===== config.mk =====
export PLATFORM = ihp-sg13g2
export DESIGN_NAME = mem_port_arbiter
export DESIGN_NICKNAME = d
export VERILOG_FILES = /design/src/rtl/mem_port_arbiter.sv
export SDC_FILE = /design/constraint.sdc
export NUM_CORES = 1
export LEC_CHECK = 0
export BUFFER_PORTS_ARGS = -buffer_cell sg13g2_buf_2
export CAP_MARGIN = 40
export CORE_MARGIN = 20
export CORE_UTILIZATION = 50
export CTS_BUF_LIST = sg13g2_buf_4 sg13g2_buf_8
export DETAILED_ROUTE_END_ITERATION = 8
export PLACE_DENSITY_LB_ADDON = 0.05
export SYNTH_ARGS = -nofsm -noshare
export SYNTH_HDL_FRONTEND = slang
export SYNTH_SLANG_ARGS = --single-unit

===== constraint.sdc =====
create_clock -name clk -period 0.98 [get_ports clk]
set_input_delay 0.049 -clock clk [delete_from_list [all_inputs] [get_ports clk]]
set_output_delay 0.049 -clock clk [all_outputs]
set_load 0.02 [all_outputs]

===== src/rtl/mem_port_arbiter.sv =====
// mem_port_arbiter
//   Two-requester round-robin arbiter and sequencer for a single-port
//   register memory (reg_mem).  It owns the memory's addr/data_in/wen port
//   and serialises read and write transactions from two requesters that use
//   a req/ack handshake.  Each transaction goes IDLE -> ACCESS -> ACK, so one
//   transaction completes every three cycles.  All outputs are registered.
//
//   Optional build macro: ARB_STATS_EN adds saturating 16-bit grant counters.
//
// Ports:
//   clk, rst                  clock, asynchronous active-high reset
//   rN_req/we/addr/wdata      requester N transaction (held until rN_ack)
//   rN_ack                    one-cycle completion pulse
//   rN_rdata                  read result, valid with ack, held afterwards
//   mem_addr/mem_din/mem_wen  memory port (to reg_mem)
//   mem_dout                  memory combinational read data
//   rN_grant_cnt              (ARB_STATS_EN only) grants given to requester N
module mem_port_arbiter #(
   parameter int DATA_WIDTH = 8,
   parameter int ADDR_BITS  = 5
) (
   input  logic                  clk,
   input  logic                  rst,
   input  logic                  r0_req,
   input  logic                  r0_we,
   input  logic [ADDR_BITS-1:0]  r0_addr,
   input  logic [DATA_WIDTH-1:0] r0_wdata,
   output logic                  r0_ack,
   output logic [DATA_WIDTH-1:0] r0_rdata,
   input  logic                  r1_req,
   input  logic                  r1_we,
   input  logic [ADDR_BITS-1:0]  r1_addr,
   input  logic [DATA_WIDTH-1:0] r1_wdata,
   output logic                  r1_ack,
   output logic [DATA_WIDTH-1:0] r1_rdata,
   output logic [ADDR_BITS-1:0]  mem_addr,
   output logic [DATA_WIDTH-1:0] mem_din,
   output logic                  mem_wen,
   input  logic [DATA_WIDTH-1:0] mem_dout
`ifdef ARB_STATS_EN
   ,
   output logic [15:0]           r0_grant_cnt,
   output logic [15:0]           r1_grant_cnt
`endif
);

   typedef enum logic [1:0] {IDLE, ACCESS, ACK} state_t;

   state_t                state_reg, state_next;
   logic                  owner_reg, owner_next;
   logic                  we_reg, we_next;
   logic                  last_grant_reg, last_grant_next;
   logic [ADDR_BITS-1:0]  mem_addr_reg, mem_addr_next;
   logic [DATA_WIDTH-1:0] mem_din_reg, mem_din_next;
   logic                  mem_wen_reg, mem_wen_next;
   logic                  r0_ack_reg, r0_ack_next;
   logic                  r1_ack_reg, r1_ack_next;
   logic [DATA_WIDTH-1:0] r0_rdata_reg, r0_rdata_next;
   logic [DATA_WIDTH-1:0] r1_rdata_reg, r1_rdata_next;
   logic                  grant1;
   logic                  start;

   // Requester 1 wins when it is alone, or when both ask and requester 0
   // was served last (strict alternation under contention).
   assign grant1 = r1_req & (~r0_req | ~last_grant_reg);
   assign start  = (state_reg == IDLE) & (r0_req | r1_req);

   always_comb begin
      state_next      = state_reg;
      owner_next      = owner_reg;
      we_next         = we_reg;
      last_grant_next = last_grant_reg;
      mem_addr_next   = mem_addr_reg;
      mem_din_next    = mem_din_reg;
      mem_wen_next    = 1'b0;
      r0_ack_next     = 1'b0;
      r1_ack_next     = 1'b0;
      r0_rdata_next   = r0_rdata_reg;
      r1_rdata_next   = r1_rdata_reg;
      case (state_reg)
         IDLE: begin
            if (start) begin
               state_next      = ACCESS;
               owner_next      = grant1;
               last_grant_next = grant1;
               we_next         = grant1 ? r1_we    : r0_we;
               mem_addr_next   = grant1 ? r1_addr  : r0_addr;
               mem_din_next    = grant1 ? r1_wdata : r0_wdata;
               mem_wen_next    = grant1 ? r1_we    : r0_we;
            end
         end
         ACCESS: begin
            // The write commits in reg_mem on this edge; a read captures
            // the combinational memory output.
            state_next = ACK;
            if (owner_reg) begin
               r1_ack_next = 1'b1;
               if (!we_reg) r1_rdata_next = mem_dout;
            end else begin
               r0_ack_next = 1'b1;
               if (!we_reg) r0_rdata_next = mem_dout;
            end
         end
         ACK: begin
            state_next = IDLE;
         end
         default: begin
            state_next = IDLE;
         end
      endcase
   end

   always_ff @(posedge clk or posedge rst) begin
      if (rst) begin
         state_reg      <= IDLE;
         owner_reg      <= 1'b0;
         we_reg         <= 1'b0;
         last_grant_reg <= 1'b1;
         mem_addr_reg   <= '0;
         mem_din_reg    <= '0;
         mem_wen_reg    <= 1'b0;
         r0_ack_reg     <= 1'b0;
         r1_ack_reg     <= 1'b0;
         r0_rdata_reg   <= '0;
         r1_rdata_reg   <= '0;
      end else begin
         state_reg      <= state_next;
         owner_reg      <= owner_next;
         we_reg         <= we_next;
         last_grant_reg <= last_grant_next;
         mem_addr_reg   <= mem_addr_next;
         mem_din_reg    <= mem_din_next;
         mem_wen_reg    <= mem_wen_next;
         r0_ack_reg     <= r0_ack_next;
         r1_ack_reg     <= r1_ack_next;
         r0_rdata_reg   <= r0_rdata_next;
         r1_rdata_reg   <= r1_rdata_next;
      end
   end

   assign mem_addr = mem_addr_reg;
   assign mem_din  = mem_din_reg;
   assign mem_wen  = mem_wen_reg;
   assign r0_ack   = r0_ack_reg;
   assign r1_ack   = r1_ack_reg;
   assign r0_rdata = r0_rdata_reg;
   assign r1_rdata = r1_rdata_reg;

`ifdef ARB_STATS_EN
   logic [15:0] r0_cnt_reg, r0_cnt_next;
   logic [15:0] r1_cnt_reg, r1_cnt_next;

   always_comb begin
      r0_cnt_next = r0_cnt_reg;
      r1_cnt_next = r1_cnt_reg;
      if (start) begin
         if (grant1) begin
            if (r1_cnt_reg != 16'hFFFF) r1_cnt_next = r1_cnt_reg + 16'd1;
         end else begin
            if (r0_cnt_reg != 16'hFFFF) r0_cnt_next = r0_cnt_reg + 16'd1;
         end
      end
   end

   always_ff @(posedge clk or posedge rst) begin
      if (rst) begin
         r0_cnt_reg <= '0;
         r1_cnt_reg <= '0;
      end else begin
         r0_cnt_reg <= r0_cnt_next;
         r1_cnt_reg <= r1_cnt_next;
      end
   end

   assign r0_grant_cnt = r0_cnt_reg;
   assign r1_grant_cnt = r1_cnt_reg;
`endif

endmodule


===== ihp-sg13g2_excerpts/config.mk =====
# Excerpt of ihp-sg13g2/config.mk
# A value set with ?= is a default, which the design's own settings replace.
export DONT_USE_CELLS += \
sg13g2_lgcp_1 \
sg13g2_sighold \
sg13g2_slgcp_1 \
sg13g2_dfrbp_2
export IO_PLACER_V ?= Metal2
export IO_PLACER_H ?= Metal3
export MIN_ROUTING_LAYER    ?= Metal2
export MAX_ROUTING_LAYER    ?= Metal5

===== ihp-sg13g2_excerpts/tech.lef =====
# Excerpt of ihp-sg13g2/lef/sg13g2_tech.lef
LAYER Metal2
  TYPE ROUTING ;
  DIRECTION VERTICAL ;
  PITCH 0.48 ;
  WIDTH 0.20 ;
END Metal2
LAYER Metal3
  TYPE ROUTING ;
  DIRECTION HORIZONTAL ;
  PITCH 0.42 ;
  WIDTH 0.20 ;
END Metal3
LAYER Metal4
  TYPE ROUTING ;
  DIRECTION VERTICAL ;
  PITCH 0.48 ;
  WIDTH 0.20 ;
END Metal4
LAYER Metal5
  TYPE ROUTING ;
  DIRECTION HORIZONTAL ;
  PITCH 0.42 ;
  WIDTH 0.20 ;
END Metal5
# Excerpt of ihp-sg13g2/lef/sg13g2_stdcell.lef
SITE CoreSite
  CLASS CORE ;
  SIZE 0.48 BY 3.78 ;
END CoreSite

===== ihp-sg13g2_excerpts/setRC.tcl =====
# Excerpt of ihp-sg13g2/setRC.tcl
# Resistance in kohm and capacitance in pF, per um of wire. Final timing uses extracted values instead.
set_layer_rc -layer Metal2 -resistance 2.53519E-03 -capacitance 1.69121E-04
set_layer_rc -layer Metal3 -resistance 1.54329E-03 -capacitance 1.82832E-04
set_layer_rc -layer Metal4 -resistance 6.31424E-04 -capacitance 1.66454E-04
set_layer_rc -layer Metal5 -resistance 6.84051E-04 -capacitance 8.57431E-05
set_wire_rc -signal -resistance 2.07259E-03 -capacitance 1.73072E-04
set_wire_rc -clock -resistance 2.48603E-03 -capacitance 1.44812E-04

===== ihp-sg13g2_excerpts/cells.lib =====
/* An excerpt, not the whole library; the values are those that the flow read. It holds, for a
   selection of cell families, the type with the most instances after synthesis of the first run. It
   also covers part of the worst setup path after layout of the first run. Delay tables are given
   for some arcs of that path, cut to the rows and columns near its slews and loads. Other cells,
   attributes and tables are omitted. */
/* ihp-sg13g2/lib/sg13g2_stdcell_typ_1p20V_25C.lib */
library (sg13g2_stdcell_typ_1p20V_25C) {
  delay_model : table_lookup;
  capacitive_load_unit (1,pf);
  leakage_power_unit : "1pW";
  time_unit : "1ns";
  voltage_unit : "1V";
  input_threshold_pct_fall : 50;
  input_threshold_pct_rise : 50;
  nom_temperature : 25;
  nom_voltage : 1.2;
  output_threshold_pct_fall : 50;
  output_threshold_pct_rise : 50;
  slew_lower_threshold_pct_fall : 20;
  slew_lower_threshold_pct_rise : 20;
  slew_upper_threshold_pct_fall : 80;
  slew_upper_threshold_pct_rise : 80;
  operating_conditions (sg13g2_stdcell_typ_1p20V_25C) {
    process : 1;
    temperature : 25;
    voltage : 1.2;
  }
  lu_table_template (TIMING_DELAY_7x7ds1) {
    variable_1 : input_net_transition;
    variable_2 : total_output_net_capacitance;
  }
  cell (sg13g2_buf_1) {
    area : 7.2576;
    cell_leakage_power : 110.317;
    pin (X) {
      direction : "output";
      function : "A";
      max_capacitance : 0.3;
    }
    pin (A) {
      direction : "input";
      capacitance : 0.00226339;
      rise_capacitance : 0.00229273;
      fall_capacitance : 0.00223405;
    }
  }
  cell (sg13g2_buf_4) {
    area : 14.5152;
    pin (X) {
      direction : "output";
      function : "A";
      max_capacitance : 1.2;
      timing () {
        related_pin : "A";
        timing_sense : positive_unate;
        timing_type : combinational;
        cell_fall (TIMING_DELAY_7x7ds1) {
          index_1 ("0.0186, 0.0966, 0.174");
          index_2 ("0.001, 0.0936");
          values ( \
            "0.0624446, 0.126646", \
            "0.0998451, 0.165055", \
            "0.124525, 0.191821" \
          );
        }
      }
    }
    pin (A) {
      direction : "input";
      capacitance : 0.00370215;
      rise_capacitance : 0.0038592;
      fall_capacitance : 0.00354511;
    }
  }
  cell (sg13g2_dfrbpq_1) {
    area : 48.9888;
    cell_leakage_power : 510.516;
    pin (Q) {
      direction : "output";
      function : "IQ";
      max_capacitance : 0.3;
      timing () {
        related_pin : "CLK";
        timing_sense : non_unate;
        timing_type : rising_edge;
        cell_fall (TIMING_DELAY_7x7ds1) {
          index_1 ("0.0186, 0.0966");
          index_2 ("0.001, 0.0234");
          values ( \
            "0.154285, 0.209118", \
            "0.191894, 0.246853" \
          );
        }
      }
    }
    pin (CLK) {
      direction : "input";
      capacitance : 0.00276968;
      rise_capacitance : 0.00296935;
      fall_capacitance : 0.00253673;
    }
    pin (D) {
      direction : "input";
      capacitance : 0.00141962;
      rise_capacitance : 0.00140953;
      fall_capacitance : 0.00142972;
    }
    pin (RESET_B) {
      direction : "input";
      capacitance : 0.00508666;
      rise_capacitance : 0.00509659;
      fall_capacitance : 0.00507838;
    }
    ff (IQ,IQN) {
      clear : "RESET_B'";
      clocked_on : "CLK";
      next_state : "D";
    }
  }
  cell (sg13g2_mux2_1) {
    area : 18.144;
    cell_leakage_power : 246.339;
    pin (X) {
      direction : "output";
      function : "(!S*A0)+(S*A1)";
      max_capacitance : 0.3;
    }
    pin (A0) {
      direction : "input";
      capacitance : 0.00278055;
      rise_capacitance : 0.00282301;
      fall_capacitance : 0.00273808;
    }
    pin (A1) {
      direction : "input";
      capacitance : 0.00288461;
      rise_capacitance : 0.0029269;
      fall_capacitance : 0.00284232;
    }
    pin (S) {
      direction : "input";
      capacitance : 0.00505031;
      rise_capacitance : 0.00509659;
      fall_capacitance : 0.00500403;
    }
  }
  cell (sg13g2_nand3_1) {
    area : 9.072;
    pin (Y) {
      direction : "output";
      function : "!(A*B*C)";
      max_capacitance : 0.3;
      timing () {
        related_pin : "B";
        timing_sense : negative_unate;
        timing_type : combinational;
        cell_fall (TIMING_DELAY_7x7ds1) {
          index_1 ("0.0186, 0.0966");
          index_2 ("0.001, 0.0234");
          values ( \
            "0.0533148, 0.188643", \
            "0.0793009, 0.223065" \
          );
        }
      }
    }
    pin (A) {
      direction : "input";
      capacitance : 0.00287977;
      rise_capacitance : 0.00291574;
      fall_capacitance : 0.0028438;
    }
    pin (B) {
      direction : "input";
      capacitance : 0.00300949;
      rise_capacitance : 0.00311491;
      fall_capacitance : 0.00290407;
    }
    pin (C) {
      direction : "input";
      capacitance : 0.00297917;
      rise_capacitance : 0.00310025;
      fall_capacitance : 0.00285809;
    }
  }
  cell (sg13g2_nand4_1) {
    area : 10.8864;
    cell_leakage_power : 91.5718;
    pin (Y) {
      direction : "output";
      function : "!(A*B*C*D)";
      max_capacitance : 0.3;
    }
    pin (A) {
      direction : "input";
      capacitance : 0.00287103;
      rise_capacitance : 0.00290247;
      fall_capacitance : 0.00283958;
    }
    pin (B) {
      direction : "input";
      capacitance : 0.00301034;
      rise_capacitance : 0.00310698;
      fall_capacitance : 0.00291369;
    }
    pin (C) {
      direction : "input";
      capacitance : 0.00302907;
      rise_capacitance : 0.00313842;
      fall_capacitance : 0.00291972;
    }
    pin (D) {
      direction : "input";
      capacitance : 0.00299934;
      rise_capacitance : 0.00312127;
      fall_capacitance : 0.00287742;
    }
  }
  cell (sg13g2_o21ai_1) {
    area : 9.072;
    cell_leakage_power : 126.64;
    pin (Y) {
      direction : "output";
      function : "!((A1+A2)*B1)";
      max_capacitance : 0.3;
      timing () {
        related_pin : "A1";
        timing_sense : negative_unate;
        timing_type : combinational;
        cell_rise (TIMING_DELAY_7x7ds1) {
          index_1 ("0.0186, 0.0966");
          index_2 ("0.001, 0.0234");
          values ( \
            "0.0668415, 0.223627", \
            "0.0953483, 0.256032" \
          );
        }
      }
    }
    pin (A1) {
      direction : "input";
      capacitance : 0.00337155;
      rise_capacitance : 0.00346418;
      fall_capacitance : 0.00327892;
    }
    pin (A2) {
      direction : "input";
      capacitance : 0.0033406;
      rise_capacitance : 0.00352754;
      fall_capacitance : 0.00315366;
    }
    pin (B1) {
      direction : "input";
      capacitance : 0.00320963;
      rise_capacitance : 0.00329962;
      fall_capacitance : 0.00311964;
    }
  }
  cell (sg13g2_or2_1) {
    area : 9.072;
    pin (X) {
      direction : "output";
      function : "(A+B)";
      max_capacitance : 0.3;
      timing () {
        related_pin : "B";
        timing_sense : positive_unate;
        timing_type : combinational;
        cell_fall (TIMING_DELAY_7x7ds1) {
          index_1 ("0.0186, 0.0966, 0.174");
          index_2 ("0.0234, 0.039, 0.0648");
          values ( \
            "0.150795, 0.186651, 0.244755", \
            "0.183621, 0.219802, 0.277703", \
            "0.207804, 0.244218, 0.302437" \
          );
        }
      }
    }
    pin (A) {
      direction : "input";
      capacitance : 0.00246875;
      rise_capacitance : 0.0024593;
      fall_capacitance : 0.00247819;
    }
    pin (B) {
      direction : "input";
      capacitance : 0.00229712;
      rise_capacitance : 0.00234896;
      fall_capacitance : 0.00224527;
    }
  }
}

Yosys cells after proc, flatten, opt, wreduce, memory -nomap -nowiden
Index checks and enable logic that the tools add are counted.
{"block": "word_totals", "reg_bits": 37, "latch_bits": 0, "ramBits": 0, "rom_bits": 0, "inputBits": 40, "out_inout_bits": 32, "word_cells": 36, "n_memories": 0}
{"block": "classes", "n_addsub": 0, "mul": 0, "div": 0, "order_cmp": 0, "n_eq_ne": 2, "n_shift": 0, "n_mux": 11, "bitwise": 8, "n_reduce_logical": 4}
{"cell": "$mux W8", "n": 1}
{"cell": "$mux W1", "n": 7}
{"cell": "$reduce_and A3 Y1", "n": 2}
{"cell": "$mux W5", "n": 1}
{"cell": "$not A1 Y1", "n": 4}
{"cell": "$pmux W2 S2", "n": 1}
{"cell": "$and A1 B1 Y1", "n": 2}
{"cell": "$eq A2 B1 Y1 const B", "n": 1}
{"cell": "$logic_not A2 Y1", "n": 1}
{"cell": "$mux W2", "n": 1}
{"cell": "$ne A2 B2 Y1 const B", "n": 1}
{"cell": "$or A1 B1 Y1", "n": 2}
{"cell": "$reduce_and A2 Y1", "n": 1}

Longest topological paths before layout
Gate-level depths: netlist of the first run.
{"block": "depth", "word_depth": 6, "ltp_mapped": 5, "ltp_nobuf": 3}

Least setup slack after synthesis of the first run
No wires, ideal clock.
{"block": "synth_path", "path_type": "register to register", "from": "register state_reg[1]", "to": "register r0_rdata_reg[0], in the netlist r0_rdata[0]", "setup_time_ns": 0.122, "t_arrival_ns": 0.758, "t_required_ns": 0.858, "path_slack_ns": 0.100, "path_stages_with_launch": 4, "path_buffers": 0, "period_less_slack_ns": 0.880, "cell_sequence": "dfrbpq_1 nand2b_2 nor3_2 mux2_1"}
{"block": "synth_via", "elab_chain_len": 2}
{"element": "start: declaration", "line": "49", "text": "state_t state_reg, state_next;"}
{"element": "start signal: assignment", "line": "127", "text": "state_reg <= state_next;"}
{"element": "$eq A2 B1 Y1", "line": "80", "text": "case (state_reg)"}
{"element": "$reduce_and A3 Y1 (no source line)"}
{"element": "end signal: assignment", "line": "136", "text": "r0_rdata_reg <= r0_rdata_next;"}
{"element": "end: declaration", "line": "58", "text": "logic [DATA_WIDTH-1:0] r0_rdata_reg, r0_rdata_next;"}
No other way between the ends.
A chain may end at the register's enable or synchronous reset.

Worst setup path in the final report of the first run
{"block": "layout_path", "from": "register state_reg[0]", "to": "register mem_addr_reg[4], in the netlist mem_addr[4]"}
{"block": "layout_via", "elab_chain_len": 3}
{"element": "$logic_not A2 Y1 (*)", "line": "66, 80"}
{"element": "$and A1 B1 Y1", "line": "66", "text": "assign start = (state_reg == IDLE) & (r0_req | r1_req);"}
{"element": "$reduce_and A2 Y1 (no source line) (*)"}
{"element": "end signal: assignment", "line": "131", "text": "mem_addr_reg <= mem_addr_next;"}
{"element": "end: declaration", "line": "53", "text": "logic [ADDR_BITS-1:0] mem_addr_reg, mem_addr_next;"}
Every way passes the cells marked *; elsewhere a longest branch is shown, timed or not.

Use of the excerpt's cells after synthesis of the first run
{"cell_type": "dfrbpq_1", "n": 37, "total_area_um2": 1812.6}
{"cell_type": "nand4_1", "n": 28, "total_area_um2": 304.8}
{"cell_type": "mux2_1", "n": 16, "total_area_um2": 290.3}
{"cell_type": "nand3_1", "n": 16, "total_area_um2": 145.2}
{"cell_type": "o21ai_1", "n": 16, "total_area_um2": 145.2}
{"cell_type": "buf_1", "n": 7, "total_area_um2": 50.8}
{"cell_type": "or2_1", "n": 1, "total_area_um2": 9.1}
{"cell_type": "other types (7)", "n": 20, "total_area_um2": 183.3}
{"cell_type": "all cells", "n": 141, "total_area_um2": 2941.1}

Cell delays on the worst setup path of the routed design of the first run
Loads are pin plus wire capacitance. Wire resistance can move a delay away from a plain table lookup.
{"block": "layout_path_start", "path_type": "register to register", "launch_clock_arrival_ns": 0.2159}
{"cell_type": "dfrbpq_1", "arc": "CLK -> Q", "edges": "rise -> fall", "wire_delay_in_ns": 0.0000, "input_slew_ns": 0.0409, "fanout": 3, "load_cap_pF": 0.0136, "arc_delay_ns": 0.1959}
{"cell_type": "or2_1", "arc": "B -> X", "edges": "fall -> fall", "wire_delay_in_ns": 0.0001, "input_slew_ns": 0.0500, "fanout": 8, "load_cap_pF": 0.0390, "arc_delay_ns": 0.1996}
{"cell_type": "buf_4", "arc": "A -> X", "edges": "fall -> fall", "wire_delay_in_ns": 0.0004, "input_slew_ns": 0.1303, "fanout": 8, "load_cap_pF": 0.0388, "arc_delay_ns": 0.1374}
{"cell_type": "o21ai_1", "arc": "A1 -> Y", "edges": "fall -> rise", "wire_delay_in_ns": 0.0004, "input_slew_ns": 0.0459, "fanout": 1, "load_cap_pF": 0.0054, "arc_delay_ns": 0.1077}
{"cell_type": "nand3_1", "arc": "B -> Y", "edges": "rise -> fall", "wire_delay_in_ns": 0.0000, "input_slew_ns": 0.0951, "fanout": 1, "load_cap_pF": 0.0053, "arc_delay_ns": 0.1064}
{"block": "layout_path_end", "t_arrival_ns": 0.9639, "t_required_ns": 1.0681, "path_slack_ns": 0.1042}

==> run_summary.xml, run 1 <==
<?xml version="1.0" encoding="UTF-8"?>
<metrics>
  <group name="cts">
    <metric name="max_clock_buf_depth" unit="">2</metric>
    <metric name="tritoncts_num_sinks" unit="">37</metric>
    <metric name="tritoncts_buffers" unit="">9</metric>
    <metric name="clkSlewWorstSetupHoldPaths" unit="ns">0.04</metric>
    <metric name="cts_tree" unit="">built</metric>
    <metric name="worst_skew_pair.late_latency" unit="ns">0.22</metric>
    <metric name="postCtsSetupBuffers" unit="">0</metric>
    <metric name="ctsRootBufferMaster" unit="">sg13g2_buf_4</metric>
    <metric name="cts_max_level" unit="">3</metric>
  </group>
  <group name="floorplanning">
    <metric name="placeableCoreArea" unit="um^2">5480</metric>
    <metric name="n_tap_cell" unit="">0</metric>
    <metric name="dieHeight" unit="um">117</metric>
    <metric name="pin_count" unit="">72</metric>
    <metric name="die_area" unit="um^2">13600</metric>
    <metric name="placement_rows" unit="">19</metric>
    <metric name="dieWidth" unit="um">117</metric>
    <metric name="initial_core_utilization" unit="">0.537</metric>
  </group>
  <group name="cells_and_area">
    <metric name="antennaDiodeCount" unit="">0</metric>
    <metric name="final-seq-area" unit="um^2">1810</metric>
    <metric name="synthToLayoutAreaGrowth" unit="%">31.7</metric>
    <metric name="multi_input_area" unit="um^2">1010</metric>
    <metric name="finish.utilization" unit="">0.707</metric>
    <metric name="nFillCells" unit="">245</metric>
    <metric name="post_route_cells_drive_above_1_share" unit="">0.409</metric>
    <metric name="finish.net_count" unit="">274</metric>
  </group>
  <group name="routing">
    <metric name="first_iter_violations" unit="">100</metric>
    <metric name="routed-wl-metal3" unit="um">3090</metric>
    <metric name="drt_wl_total" unit="um">6430</metric>
    <metric name="via_count" unit="">1423</metric>
    <metric name="route.metal4.wl" unit="um">175</metric>
    <metric name="drt_drc_violations_left" unit="">0</metric>
    <metric name="antenna_left" unit="">0</metric>
    <metric name="routedWlPerCell" unit="um">27.4</metric>
    <metric name="routed_vias_inst" unit="">6.06</metric>
    <metric name="drt_pre_antenna_iters" unit="">4</metric>
    <metric name="metal2Wirelength" unit="um">3170</metric>
  </group>
  <group name="synthesis">
    <metric name="synth.ff_latch_count" unit="">37</metric>
    <metric name="ys_warn_count" unit="">1</metric>
    <metric name="synth_cell_types" unit="">14</metric>
    <metric name="ys_top_cells_by_count" unit="">37 x sg13g2_dfrbpq_1, 28 x sg13g2_nand4_1, 16 x sg13g2_mux2_1, 16 x sg13g2_nand3_1, 16 x sg13g2_o21ai_1</metric>
    <metric name="synth.net_count" unit="">181</metric>
    <metric name="yosys.cell_count.top_type" unit="">sg13g2_dfrbpq_1</metric>
    <metric name="yosysTopAreaCell" unit="">sg13g2_dfrbpq_1</metric>
    <metric name="post_synth_instance_area" unit="um^2">2940</metric>
    <metric name="synth.top_cells.by_area" unit="">sg13g2_dfrbpq_1 62%, sg13g2_nand4_1 10%, sg13g2_mux2_1 9.9%</metric>
    <metric name="yosysSeqAreaShare" unit="">0.616</metric>
    <metric name="netlist_instances" unit="">141</metric>
    <metric name="primary_flip_flop_cell_chosen_by_synthesis_mapping" unit="">sg13g2_dfrbpq_1</metric>
    <metric name="synthDominantCellAreaShare" unit="">0.616</metric>
    <metric name="post_synth.cell_area_avg" unit="um^2">20.9</metric>
  </group>
  <group name="timing">
    <metric name="worst_pin_slew" unit="ns">0.246</metric>
    <metric name="hold_ws" unit="ns">0.0199</metric>
    <metric name="report.final.hold_viol_count" unit="">0</metric>
    <metric name="tns" unit="ns">0</metric>
    <metric name="setup_violations" unit="">0</metric>
    <metric name="slew_headroom" unit="">0.902</metric>
    <metric name="max_fanout_violation_count" unit="">0</metric>
    <metric name="grt_setup_unrepaired" unit="">no</metric>
    <metric name="final.setup.worst_slack" unit="ns">0.104</metric>
    <metric name="period_needed" unit="ns">0.876</metric>
    <metric name="report.final.slew_viol_count" unit="">0</metric>
    <metric name="max_freq" unit="GHz">1.14</metric>
    <metric name="fin_crit_sh" unit="">0.894</metric>
    <metric name="finClkSkew" unit="ns">0.00340</metric>
  </group>
  <group name="place">
    <metric name="io_buffers" unit="">71</metric>
    <metric name="routabilityCongestion" unit="">0.571</metric>
    <metric name="preCtsSetupSlack" unit="ns">0.0972</metric>
    <metric name="post-dp-hpwl" unit="um">5270</metric>
  </group>
  <group name="critical_path">
    <metric name="criticalPathCategory" unit="">reg -&gt; reg</metric>
    <metric name="setup.worst_path.end_class" unit="">flop</metric>
    <metric name="arrival" unit="ns">0.96</metric>
    <metric name="critical-path-top-delay-family" unit="">simple AND/OR/NAND/NOR gates</metric>
    <metric name="crit_path_max_incr_delay" unit="ns">0.20</metric>
    <metric name="r2r_slack" unit="ns">0.10</metric>
    <metric name="timing.critical_path.cells" unit="">or2_1 &gt; buf_4 &gt; o21ai_1 &gt; nand3_1</metric>
    <metric name="r2r-start" unit="">state_reg[0]$_DFFE_PP0P_</metric>
    <metric name="cp_max_fo" unit="">8</metric>
    <metric name="worst_setup_path_start_kind" unit="">flop</metric>
    <metric name="slowest_stage" unit="">sg13g2_dfrbpq_1</metric>
    <metric name="critPathRequiredTime" unit="ns">1.07</metric>
    <metric name="path_buf_inv" unit="">1</metric>
    <metric name="rr_endpoint" unit="">mem_addr[4]$_DFFE_PP0P_</metric>
    <metric name="ff_to_ff_path_depth" unit="">4</metric>
  </group>
  <group name="grt">
    <metric name="antenna_found_initial" unit="">0</metric>
    <metric name="global_route.usage.total" unit="">0.0665</metric>
    <metric name="number_of_global_route_vias_before_repair" unit="">1554</metric>
    <metric name="global_route_wire_length_before_repair" unit="um">9860</metric>
    <metric name="grt_max_degree" unit="">9</metric>
    <metric name="globalRoute.totalOverflow" unit="">0</metric>
  </group>
  <group name="pwr">
    <metric name="power_density" unit="nW/um^2">1540</metric>
    <metric name="ir_drop" unit="mV">11.5</metric>
    <metric name="leakagePower" unit="uW">0.129</metric>
  </group>
  <group name="worst_hold_path">
    <metric name="timing.hold.worst_endpoint" unit="">mem_wen$_DFF_PP0_</metric>
    <metric name="min-delay-path-class" unit="">in -&gt; reg</metric>
    <metric name="hp-start" unit="">r1_we</metric>
    <metric name="number_of_cells_traversed_by_the_worst_hold_path" unit="">3</metric>
  </group>
  <group name="flow_run">
    <metric name="maxCapViolations" unit="">0</metric>
  </group>
  <group name="status">
    <metric name="status" unit="">complete, no violations</metric>
  </group>
</metrics>
[layout by cell type, fill, tap and decap left out, drive strengths merged]
| cell type | netlist | routed |
|---|---|---|
| nand3 | 16 | 16 |
| inv | 4 | 7 |
| nor3 | 2 | 2 |
| mux2 | 16 | 16 |
| or2 | 1 | 1 |
| dfrbpq | 37 | 37 |
| nand4 | 28 | 28 |
| nor2 | 5 | 5 |
| buf | 12 | 103 |
| nand2b | 2 | 2 |
| o21ai | 16 | 16 |
| nand2 | 2 | 2 |
[what timing repair did]
action / CTS / global route
endpoints found under the setup margin: 0 / 7
gates resized for setup: 0 / 2
hold buffers: 0 / 0
[stage by stage]
stage / cells / power, uW / instance area [um^2]
2_1_floorplan: 141 / 4470 / 2940
3_3_place_gp: 223 / 5280 / 3720
3_5_place_dp: 223 / 5330 / 3720
4_1_cts: 235 / 6010 / 3870
5_1_grt: 235 / 6290 / 3870
6_report: 235 / 5970 / 3870
[logic make-up (layout without fill, tap and decap cells)]
family | after synthesis | count (layout) | synth area share
AND/OR/NAND/NOR | 56 | 56 | 0.196
multiplexers | 16 | 16 | 0.0987
buffers and inverters | 16 | 110 | 0.0401
flip-flops | 37 | 37 | 0.616
AO/OA/AOI/OAI | 16 | 16 | 0.0494
[layout make-up]
cell class,count,area share
sequential,37,0.468
multi-input combinational,88,0.261
timing repair buffer,94,0.228
clock buffer,9,0.0337
inverter,4,0.00562
clock inverter,3,0.00422
[layer usage]
layer / track usage / vias to the layer above / part of all wire
Metal2: 0.161 / 645 / 0.49
Metal5: 0 / - / 0
Metal4: 0 / 0 / 0.027
Metal3: 0.112 / 38 / 0.48
Metal1: - / 740 / -
[where the power goes]
group,switching [uW],internal (uW)
logic,1090,925
registers,234,3040
clock network,331,345
total,1660,4310
[tightest hold or removal path, stage by stage]
cell	delay, ns
sg13g2_buf_2	0.06
sg13g2_nand4_1	0.05
sg13g2_nand2_1	0.05
[worst max path at each step]
stage,start,endpoint,slack (ns),depth (start not counted)
after global routing,state_reg[0]$_DFFE_PP0P_,mem_din[4]$_DFFE_PP0P_,0.008,5
final,state_reg[0]$_DFFE_PP0P_,mem_addr[4]$_DFFE_PP0P_,0.10,4
after floorplan,rst,last_grant_reg$_DFFE_PP1P_,0.08,1
after detailed placement,state_reg[0]$_DFFE_PP0P_,mem_din[4]$_DFFE_PP0P_,0.1,5
after CTS,state_reg[0]$_DFFE_PP0P_,mem_din[4]$_DFFE_PP0P_,0.08,5
after global placement,state_reg[0]$_DFFE_PP0P_,mem_din[7]$_DFFE_PP0P_,0.12,5
Power figures use the tool's default switching activity.
==> run 2: changes to the inputs <==
ABC_AREA = 1   (was default)
==> run 2 against run 1 <==
Against the previous run:
- setup slack worse by 0.021 ns
- wire length down 1.9%
- power shrank 1.8%
- critical path type unchanged
==> run_summary.xml, run 2 <==
<?xml version="1.0" encoding="UTF-8"?>
<metrics>
  <group name="status">
    <metric name="status" unit="">complete, no violations</metric>
  </group>
  <group name="flow_run">
    <metric name="maxCapViolations" unit="">0</metric>
  </group>
  <group name="pwr">
    <metric name="ir_drop" unit="mV">18.7</metric>
    <metric name="cell_internal_pwr" unit="uW">4130</metric>
    <metric name="power.net_switching" unit="uW">1730</metric>
    <metric name="leakagePower" unit="uW">0.130</metric>
    <metric name="combinational_cell_fraction_of_total_power" unit="">0.322</metric>
    <metric name="seqPwrFrac" unit="">0.562</metric>
    <metric name="power.share.switching" unit="">0.295</metric>
    <metric name="power_density" unit="nW/um^2">1530</metric>
    <metric name="clock_power_share" unit="">0.116</metric>
    <metric name="total_power" unit="uW">5870</metric>
  </group>
  <group name="cells_and_area">
    <metric name="finish.utilization" unit="">0.696</metric>
    <metric name="most_frequent_cells_in_the_layout" unit="">78 x sg13g2_buf_2, 37 x sg13g2_dfrbpq_1, 28 x sg13g2_nand3_1</metric>
    <metric name="finish.net_count" unit="">298</metric>
    <metric name="antennaDiodeCount" unit="">0</metric>
    <metric name="synthToLayoutAreaGrowth" unit="%">28.2</metric>
    <metric name="post_route_cells_drive_above_1_share" unit="">0.417</metric>
    <metric name="finish.cell_count_without_fillers" unit="">259</metric>
    <metric name="mostFrequentLayoutCell" unit="">sg13g2_buf_2</metric>
  </group>
  <group name="timing">
    <metric name="finClkSkew" unit="ns">0.00248</metric>
    <metric name="setup_violations" unit="">0</metric>
    <metric name="report.final.slew_viol_count" unit="">0</metric>
    <metric name="max_fanout_violation_count" unit="">0</metric>
    <metric name="period_needed" unit="ns">0.897</metric>
    <metric name="max_freq" unit="GHz">1.12</metric>
    <metric name="fin_crit_sh" unit="">0.915</metric>
    <metric name="grt_setup_unrepaired" unit="">no</metric>
    <metric name="worst_pin_slew" unit="ns">0.253</metric>
    <metric name="tns" unit="ns">0</metric>
    <metric name="report.final.hold_viol_count" unit="">0</metric>
    <metric name="slew_headroom" unit="">0.899</metric>
  </group>
  <group name="routing">
    <metric name="drt_pre_antenna_iters" unit="">4</metric>
    <metric name="routed-wl-metal3" unit="um">2890</metric>
    <metric name="first_iter_violations" unit="">71</metric>
    <metric name="drt_wl_total" unit="um">6310</metric>
    <metric name="routedWlPerCell" unit="um">24.3</metric>
    <metric name="metal2Wirelength" unit="um">3330</metric>
    <metric name="routed_vias_inst" unit="">5.47</metric>
    <metric name="antenna_left" unit="">0</metric>
    <metric name="route.metal4.wl" unit="um">80</metric>
    <metric name="via_count" unit="">1417</metric>
    <metric name="drt_drc_violations_left" unit="">0</metric>
  </group>
  <group name="cts">
    <metric name="max_clock_buf_depth" unit="">2</metric>
    <metric name="clkSlewWorstSetupHoldPaths" unit="ns">0.04</metric>
    <metric name="cts_hold_buffers" unit="">0</metric>
    <metric name="cts_tree" unit="">built</metric>
    <metric name="worst_skew_pair.late_latency" unit="ns">0.22</metric>
    <metric name="tritoncts_buffers" unit="">9</metric>
    <metric name="tritoncts_num_sinks" unit="">37</metric>
    <metric name="ctsRootBufferMaster" unit="">sg13g2_buf_4</metric>
    <metric name="cts_max_level" unit="">3</metric>
  </group>
  <group name="worst_hold_path">
    <metric name="min-delay-path-class" unit="">in -&gt; reg</metric>
  </group>
  <group name="grt">
    <metric name="global_route_wire_length_before_repair" unit="um">9810</metric>
    <metric name="grt_max_degree" unit="">9</metric>
    <metric name="antenna_found_initial" unit="">0</metric>
    <metric name="globalRoute.totalOverflow" unit="">0</metric>
    <metric name="global_route.usage.total" unit="">0.0648</metric>
    <metric name="number_of_global_route_vias_before_repair" unit="">1524</metric>
  </group>
  <group name="synthesis">
    <metric name="synth.net_count" unit="">205</metric>
    <metric name="synth_cell_types" unit="">16</metric>
    <metric name="synth_compound_gate_area_share" unit="">0.0545</metric>
    <metric name="post_synth_instance_area" unit="um^2">3000</metric>
    <metric name="synthDominantCellAreaShare" unit="">0.605</metric>
    <metric name="yosys-mux-area-fraction" unit="">0</metric>
    <metric name="ys_top_cells_by_count" unit="">37 x sg13g2_dfrbpq_1, 28 x sg13g2_nand3_1, 26 x sg13g2_nand2_1, 18 x sg13g2_o21ai_1, 14 x sg13g2_nand4_1</metric>
    <metric name="synth.top_cells.by_area" unit="">sg13g2_dfrbpq_1 61%, sg13g2_nand3_1 8.5%, sg13g2_nand2_1 6.3%</metric>
    <metric name="yosys.cell_count.top_type" unit="">sg13g2_dfrbpq_1</metric>
    <metric name="main_combinational_cell_family_by_area_after_synthesis" unit="">simple AND/OR/NAND/NOR gates</metric>
    <metric name="primary_flip_flop_cell_chosen_by_synthesis_mapping" unit="">sg13g2_dfrbpq_1</metric>
    <metric name="synth.ff_latch_count" unit="">37</metric>
    <metric name="yosysSeqAreaShare" unit="">0.605</metric>
    <metric name="netlist_instances" unit="">165</metric>
    <metric name="synthXorXnorAreaFrac" unit="">0</metric>
    <metric name="post_synth.cell_area_avg" unit="um^2">18.2</metric>
    <metric name="synth_simple_gate_area_frac" unit="">0.267</metric>
    <metric name="ys_warn_count" unit="">1</metric>
    <metric name="yosysTopAreaCell" unit="">sg13g2_dfrbpq_1</metric>
  </group>
  <group name="critical_path">
    <metric name="critPathRequiredTime" unit="ns">1.08</metric>
    <metric name="criticalPathCategory" unit="">reg -&gt; reg</metric>
    <metric name="cp_max_fo" unit="">7</metric>
    <metric name="setup.worst_path.end_class" unit="">flop</metric>
    <metric name="worst_setup_path_start_kind" unit="">flop</metric>
    <metric name="arrival" unit="ns">1.00</metric>
  </group>
  <group name="floorplanning">
    <metric name="n_tap_cell" unit="">0</metric>
    <metric name="pin_count" unit="">72</metric>
    <metric name="placeableCoreArea" unit="um^2">5520</metric>
    <metric name="dieWidth" unit="um">117</metric>
    <metric name="placement_rows" unit="">19</metric>
    <metric name="dieHeight" unit="um">117</metric>
    <metric name="initial_core_utilization" unit="">0.543</metric>
    <metric name="die_area" unit="um^2">13800</metric>
  </group>
  <group name="place">
    <metric name="routabilityCongestion" unit="">0.554</metric>
    <metric name="post-dp-hpwl" unit="um">5080</metric>
    <metric name="io_buffers" unit="">71</metric>
    <metric name="placed_cells_incl_taps" unit="">247</metric>
  </group>
</metrics>
-- run 2: changes by cell type in the layout (fill, tap and decap cells not counted), sizes merged, moves of 2 or more --
cell	change
o21ai	+2
inv	+11
nand4	-14
mux2	-16
nand3	+12
nand2b	-2
nand2	+36
buf	-3
-- run 2: power groups by stage --
stage,combinational [uW],sequential [uW],clock (uW)
2_1_floorplan,846,3640,0
3_3_place_gp,1870,3310,0
3_5_place_dp,1920,3320,0
4_1_cts,1920,3310,697
5_1_grt,2090,3350,748
6_report,1890,3300,678
-- run 2: cells by family after synthesis --
logic type	count (synthesis)
simple gates	86
compound gates	18
buf+inv	24
flops	37
-- run 2: timing repair --
item,4_1_cts,5_1_grt
setup buffers,0,0
resized for setup,0,2
setup endpoints to repair,0,1
-- run 2: path summary, 6_finish.rpt --
kind                                           from                 endpoint  slack, ns  cells past startpoint
max reg2reg                state_reg[0]$_DFFE_PP0P_  mem_addr[1]$_DFFE_PP0P_       0.08                      6
min in group asynchronous                       rst  mem_addr[1]$_DFFE_PP0P_       0.17                      2
max in group asynchronous                       rst  r0_rdata[7]$_DFFE_PP0P_       0.48                      4
min reg2reg                 r1_rdata[3]$_DFFE_PP0P_  r1_rdata[3]$_DFFE_PP0P_       0.29                      2
max                        state_reg[0]$_DFFE_PP0P_  mem_addr[1]$_DFFE_PP0P_       0.08                      6
min                                     mem_dout[3]  r1_rdata[3]$_DFFE_PP0P_       0.02                      3
-- run 2: stage by stage --
step                instance area [um^2]  setup WS, ns  hold WS (ns)
CTS                                 3840        0.0777        0.0113
global placement                    3690         0.132         0.240
global route                        3840        0.0143       0.00485
floorplan                           3000        0.0801         0.164
detailed placement                  3690        0.0914         0.243
finish                              3840        0.0831        0.0160
-- run 2: layer usage --
| layer | track usage | vias to the layer above | share of wire |
|---|---|---|---|
| Metal1 | - | 776 | - |
| Metal2 | 0.161 | 628 | 0.53 |
| Metal3 | 0.105 | 13 | 0.46 |
| Metal4 | 0 | 0 | 0.013 |
| Metal5 | 0 | - | 0 |
-- run 2: layout make-up --
type	instances	area, um^2
clock buffer	9	131
clock inverter	3	16.3
fill	261	1670
inverter	15	102
multi-input combinational	104	962
sequential	37	1810
timing repair buffer	91	818
-- run 2: critical path: stages, from the launching register on --
cell and delay [ns]:
sg13g2_dfrbpq_1 0.24, sg13g2_inv_8 0.04, sg13g2_nand2_1 0.06, sg13g2_nor2_2 0.11
sg13g2_buf_1 0.17, sg13g2_nand3_1 0.10, sg13g2_nand3_1 0.05
==> run 3: changes to the inputs <==
BUFFER_PORTS_ARGS = -buffer_cell sg13g2_buf_4   (was -buffer_cell sg13g2_buf_2)
==> run 3 against run 2 <==
Against the previous run:
- wire length up 3.8%
- register-to-register slack worse by 0.05 ns
- maximum frequency fell by 5.0%
- sequential power is essentially flat
- cell count grew 3.5%
- clock power is 1% higher
- clock skew is 0.0013 ns higher
- non-clock buffer count up 9
- utilization up 8.8 points
- final area up 13%
- die area stayed put
- via count rose by 1.8%
==> run_summary.xml, run 3 (synthesized netlist as in run 2, its figures left out) <==
<?xml version="1.0" encoding="UTF-8"?>
<metrics>
  <group name="place">
    <metric name="io_buffers" unit="">71</metric>
    <metric name="post-dp-hpwl" unit="um">5300</metric>
    <metric name="routabilityCongestion" unit="">0.549</metric>
    <metric name="preCtsSetupSlack" unit="ns">-0.00778</metric>
  </group>
  <group name="critical_path">
    <metric name="arrival" unit="ns">1.04</metric>
    <metric name="cp_max_fo" unit="">7</metric>
    <metric name="crit_path_max_incr_delay" unit="ns">0.22</metric>
    <metric name="timing.critical_path.cells" unit="">inv_2 &gt; nand2_1 &gt; nor2_2 &gt; buf_2 &gt; nand3_1 &gt; nand3_1</metric>
    <metric name="criticalPathCategory" unit="">reg -&gt; reg</metric>
    <metric name="timing.critical_path.mode_cell" unit="">sg13g2_nand3_1</metric>
    <metric name="setup.worst_path.end_class" unit="">flop</metric>
    <metric name="worst_setup_path_start_kind" unit="">flop</metric>
    <metric name="critPathRequiredTime" unit="ns">1.07</metric>
    <metric name="critical-path-top-delay-family" unit="">simple AND/OR/NAND/NOR gates</metric>
    <metric name="r2r-start" unit="">state_reg[1]$_DFFE_PP0P_</metric>
    <metric name="slowest_stage" unit="">sg13g2_dfrbpq_1</metric>
    <metric name="path_buf_inv" unit="">2</metric>
    <metric name="launch_point_of_the_critical_path" unit="">state_reg[1]$_DFFE_PP0P_</metric>
  </group>
  <group name="routing">
    <metric name="drt_wl_total" unit="um">6550</metric>
    <metric name="metal2Wirelength" unit="um">3610</metric>
    <metric name="routed_vias_inst" unit="">5.38</metric>
    <metric name="routed-wl-metal3" unit="um">2880</metric>
    <metric name="via_count" unit="">1443</metric>
    <metric name="drt_pre_antenna_iters" unit="">4</metric>
    <metric name="drt_drc_violations_left" unit="">0</metric>
    <metric name="route.metal4.wl" unit="um">55</metric>
    <metric name="first_iter_violations" unit="">73</metric>
    <metric name="routedWlPerCell" unit="um">24.4</metric>
    <metric name="antenna_left" unit="">0</metric>
  </group>
  <group name="cts">
    <metric name="cts_hold_buffers" unit="">0</metric>
    <metric name="tritoncts_buffers" unit="">9</metric>
    <metric name="cts_tree" unit="">built</metric>
    <metric name="tritoncts_num_sinks" unit="">37</metric>
    <metric name="cts_max_level" unit="">3</metric>
    <metric name="worst_skew_pair.late_latency" unit="ns">0.22</metric>
    <metric name="ctsRootBufferMaster" unit="">sg13g2_buf_4</metric>
    <metric name="max_clock_buf_depth" unit="">2</metric>
    <metric name="clkSlewWorstSetupHoldPaths" unit="ns">0.04</metric>
  </group>
  <group name="cells_and_area">
    <metric name="synthToLayoutAreaGrowth" unit="%">44.3</metric>
    <metric name="mostFrequentLayoutCell" unit="">sg13g2_buf_4</metric>
    <metric name="post_route_cells_drive_above_1_share" unit="">0.414</metric>
    <metric name="finish.net_count" unit="">307</metric>
    <metric name="most_frequent_cells_in_the_layout" unit="">82 x sg13g2_buf_4, 36 x sg13g2_dfrbpq_1, 28 x sg13g2_nand3_1</metric>
    <metric name="antennaDiodeCount" unit="">0</metric>
  </group>
  <group name="grt">
    <metric name="global_route_wire_length_before_repair" unit="um">10300</metric>
    <metric name="grt_max_degree" unit="">9</metric>
    <metric name="globalRoute.totalOverflow" unit="">0</metric>
    <metric name="number_of_global_route_vias_before_repair" unit="">1587</metric>
    <metric name="global_route.usage.total" unit="">0.0676</metric>
    <metric name="antenna_found_initial" unit="">0</metric>
  </group>
  <group name="timing">
    <metric name="slew_headroom" unit="">0.911</metric>
    <metric name="max_freq" unit="GHz">1.06</metric>
    <metric name="report.final.slew_viol_count" unit="">0</metric>
    <metric name="setup_violations" unit="">0</metric>
    <metric name="max_fanout_violation_count" unit="">0</metric>
    <metric name="period_needed" unit="ns">0.944</metric>
    <metric name="tns" unit="ns">0</metric>
    <metric name="fin_crit_sh" unit="">0.964</metric>
    <metric name="worst_pin_slew" unit="ns">0.223</metric>
    <metric name="report.final.hold_viol_count" unit="">0</metric>
    <metric name="final.setup.worst_slack" unit="ns">0.0358</metric>
    <metric name="finClkSkew" unit="ns">0.00382</metric>
  </group>
  <group name="pwr">
    <metric name="ir_drop" unit="mV">9.61</metric>
    <metric name="leakagePower" unit="uW">0.111</metric>
    <metric name="power_density" unit="nW/um^2">1460</metric>
  </group>
  <group name="flow_run">
    <metric name="maxCapViolations" unit="">0</metric>
  </group>
  <group name="floorplanning">
    <metric name="initial_core_utilization" unit="">0.543</metric>
    <metric name="n_tap_cell" unit="">0</metric>
    <metric name="dieWidth" unit="um">117</metric>
    <metric name="placement_rows" unit="">19</metric>
    <metric name="pin_count" unit="">72</metric>
    <metric name="placeableCoreArea" unit="um^2">5520</metric>
    <metric name="dieHeight" unit="um">117</metric>
    <metric name="die_area" unit="um^2">13800</metric>
  </group>
  <group name="worst_hold_path">
    <metric name="hp-start" unit="">r0_wdata[7]</metric>
    <metric name="min-delay-path-class" unit="">in -&gt; reg</metric>
  </group>
  <group name="status">
    <metric name="status" unit="">complete, no violations</metric>
  </group>
</metrics>
## run 3: cell types whose count changed in the layout (fill, tap and decap cells not counted), sizes merged
| cell | before | now |
|---|---|---|
| buf | 100 | 109 |
## run 3: what timing repair did
action | in CTS | in global routing
resized for setup | 1 | 4
pin swaps | 0 | 2
setup buffers | 0 | 8
endpoints found under the setup margin | 6 | 19
## run 3: worst min-delay path: stages
cell and delay (ns):
sg13g2_buf_4 0.06, sg13g2_nand3_1 0.04, sg13g2_nand3_1 0.05
## run 3: worst paths after layout
path	endpoint	slack (ns)	cells after the start
worst max-delay path	we_reg$_DFFE_PP0P_	0.04	6
worst min-delay path	mem_din[7]$_DFFE_PP0P_	0.02	3
worst max register to register	we_reg$_DFFE_PP0P_	0.04	6
worst min register to register	r1_rdata[4]$_DFFE_PP0P_	0.29	2
max in group asynchronous	mem_addr[0]$_DFFE_PP0P_	0.50	3
min in group asynchronous	state_reg[0]$_DFFE_PP0P_	0.19	2
## run 3: metal layers
metal / share of wire / GRT usage / up-vias
Metal1: - / - / 790
Metal2: 0.55 / 0.174 / 643
Metal3: 0.44 / 0.105 / 10
Metal4: 0.0084 / 0.000685 / 0
Metal5: 0 / 0 / -
## run 3: stage by stage
stage / area [um^2] / hold slack, ns / utilization / power (uW) / cells
final: 4320 / 0.0174 / 0.784 / 6300 / 268
after global routing: 4320 / 0.0108 / 0.784 / 6630 / 268
after CTS: 4250 / 0.0126 / 0.771 / 6270 / 260
after detailed placement: 4100 / 0.244 / 0.744 / 5580 / 248
after global placement: 4100 / 0.238 / 0.744 / 5500 / 248
after floorplan: 3000 / 0.164 / - / 4490 / 165
## run 3: power breakdown
part / switching, uW / internal (uW) / total (uW)
combinational: 1190 / 1090 / 2280
clock: 341 / 345 / 687
sequential: 283 / 3050 / 3330
## run 3: cell type report
type / count / area, um^2
Timing Repair Buffer: 100 / 1300
Multi-Input combinational cell: 104 / 962
Clock inverter: 3 / 16.3
Clock buffer: 9 / 131
Sequential cell: 37 / 1810
Inverter: 15 / 102
Fill cell: 234 / 1190
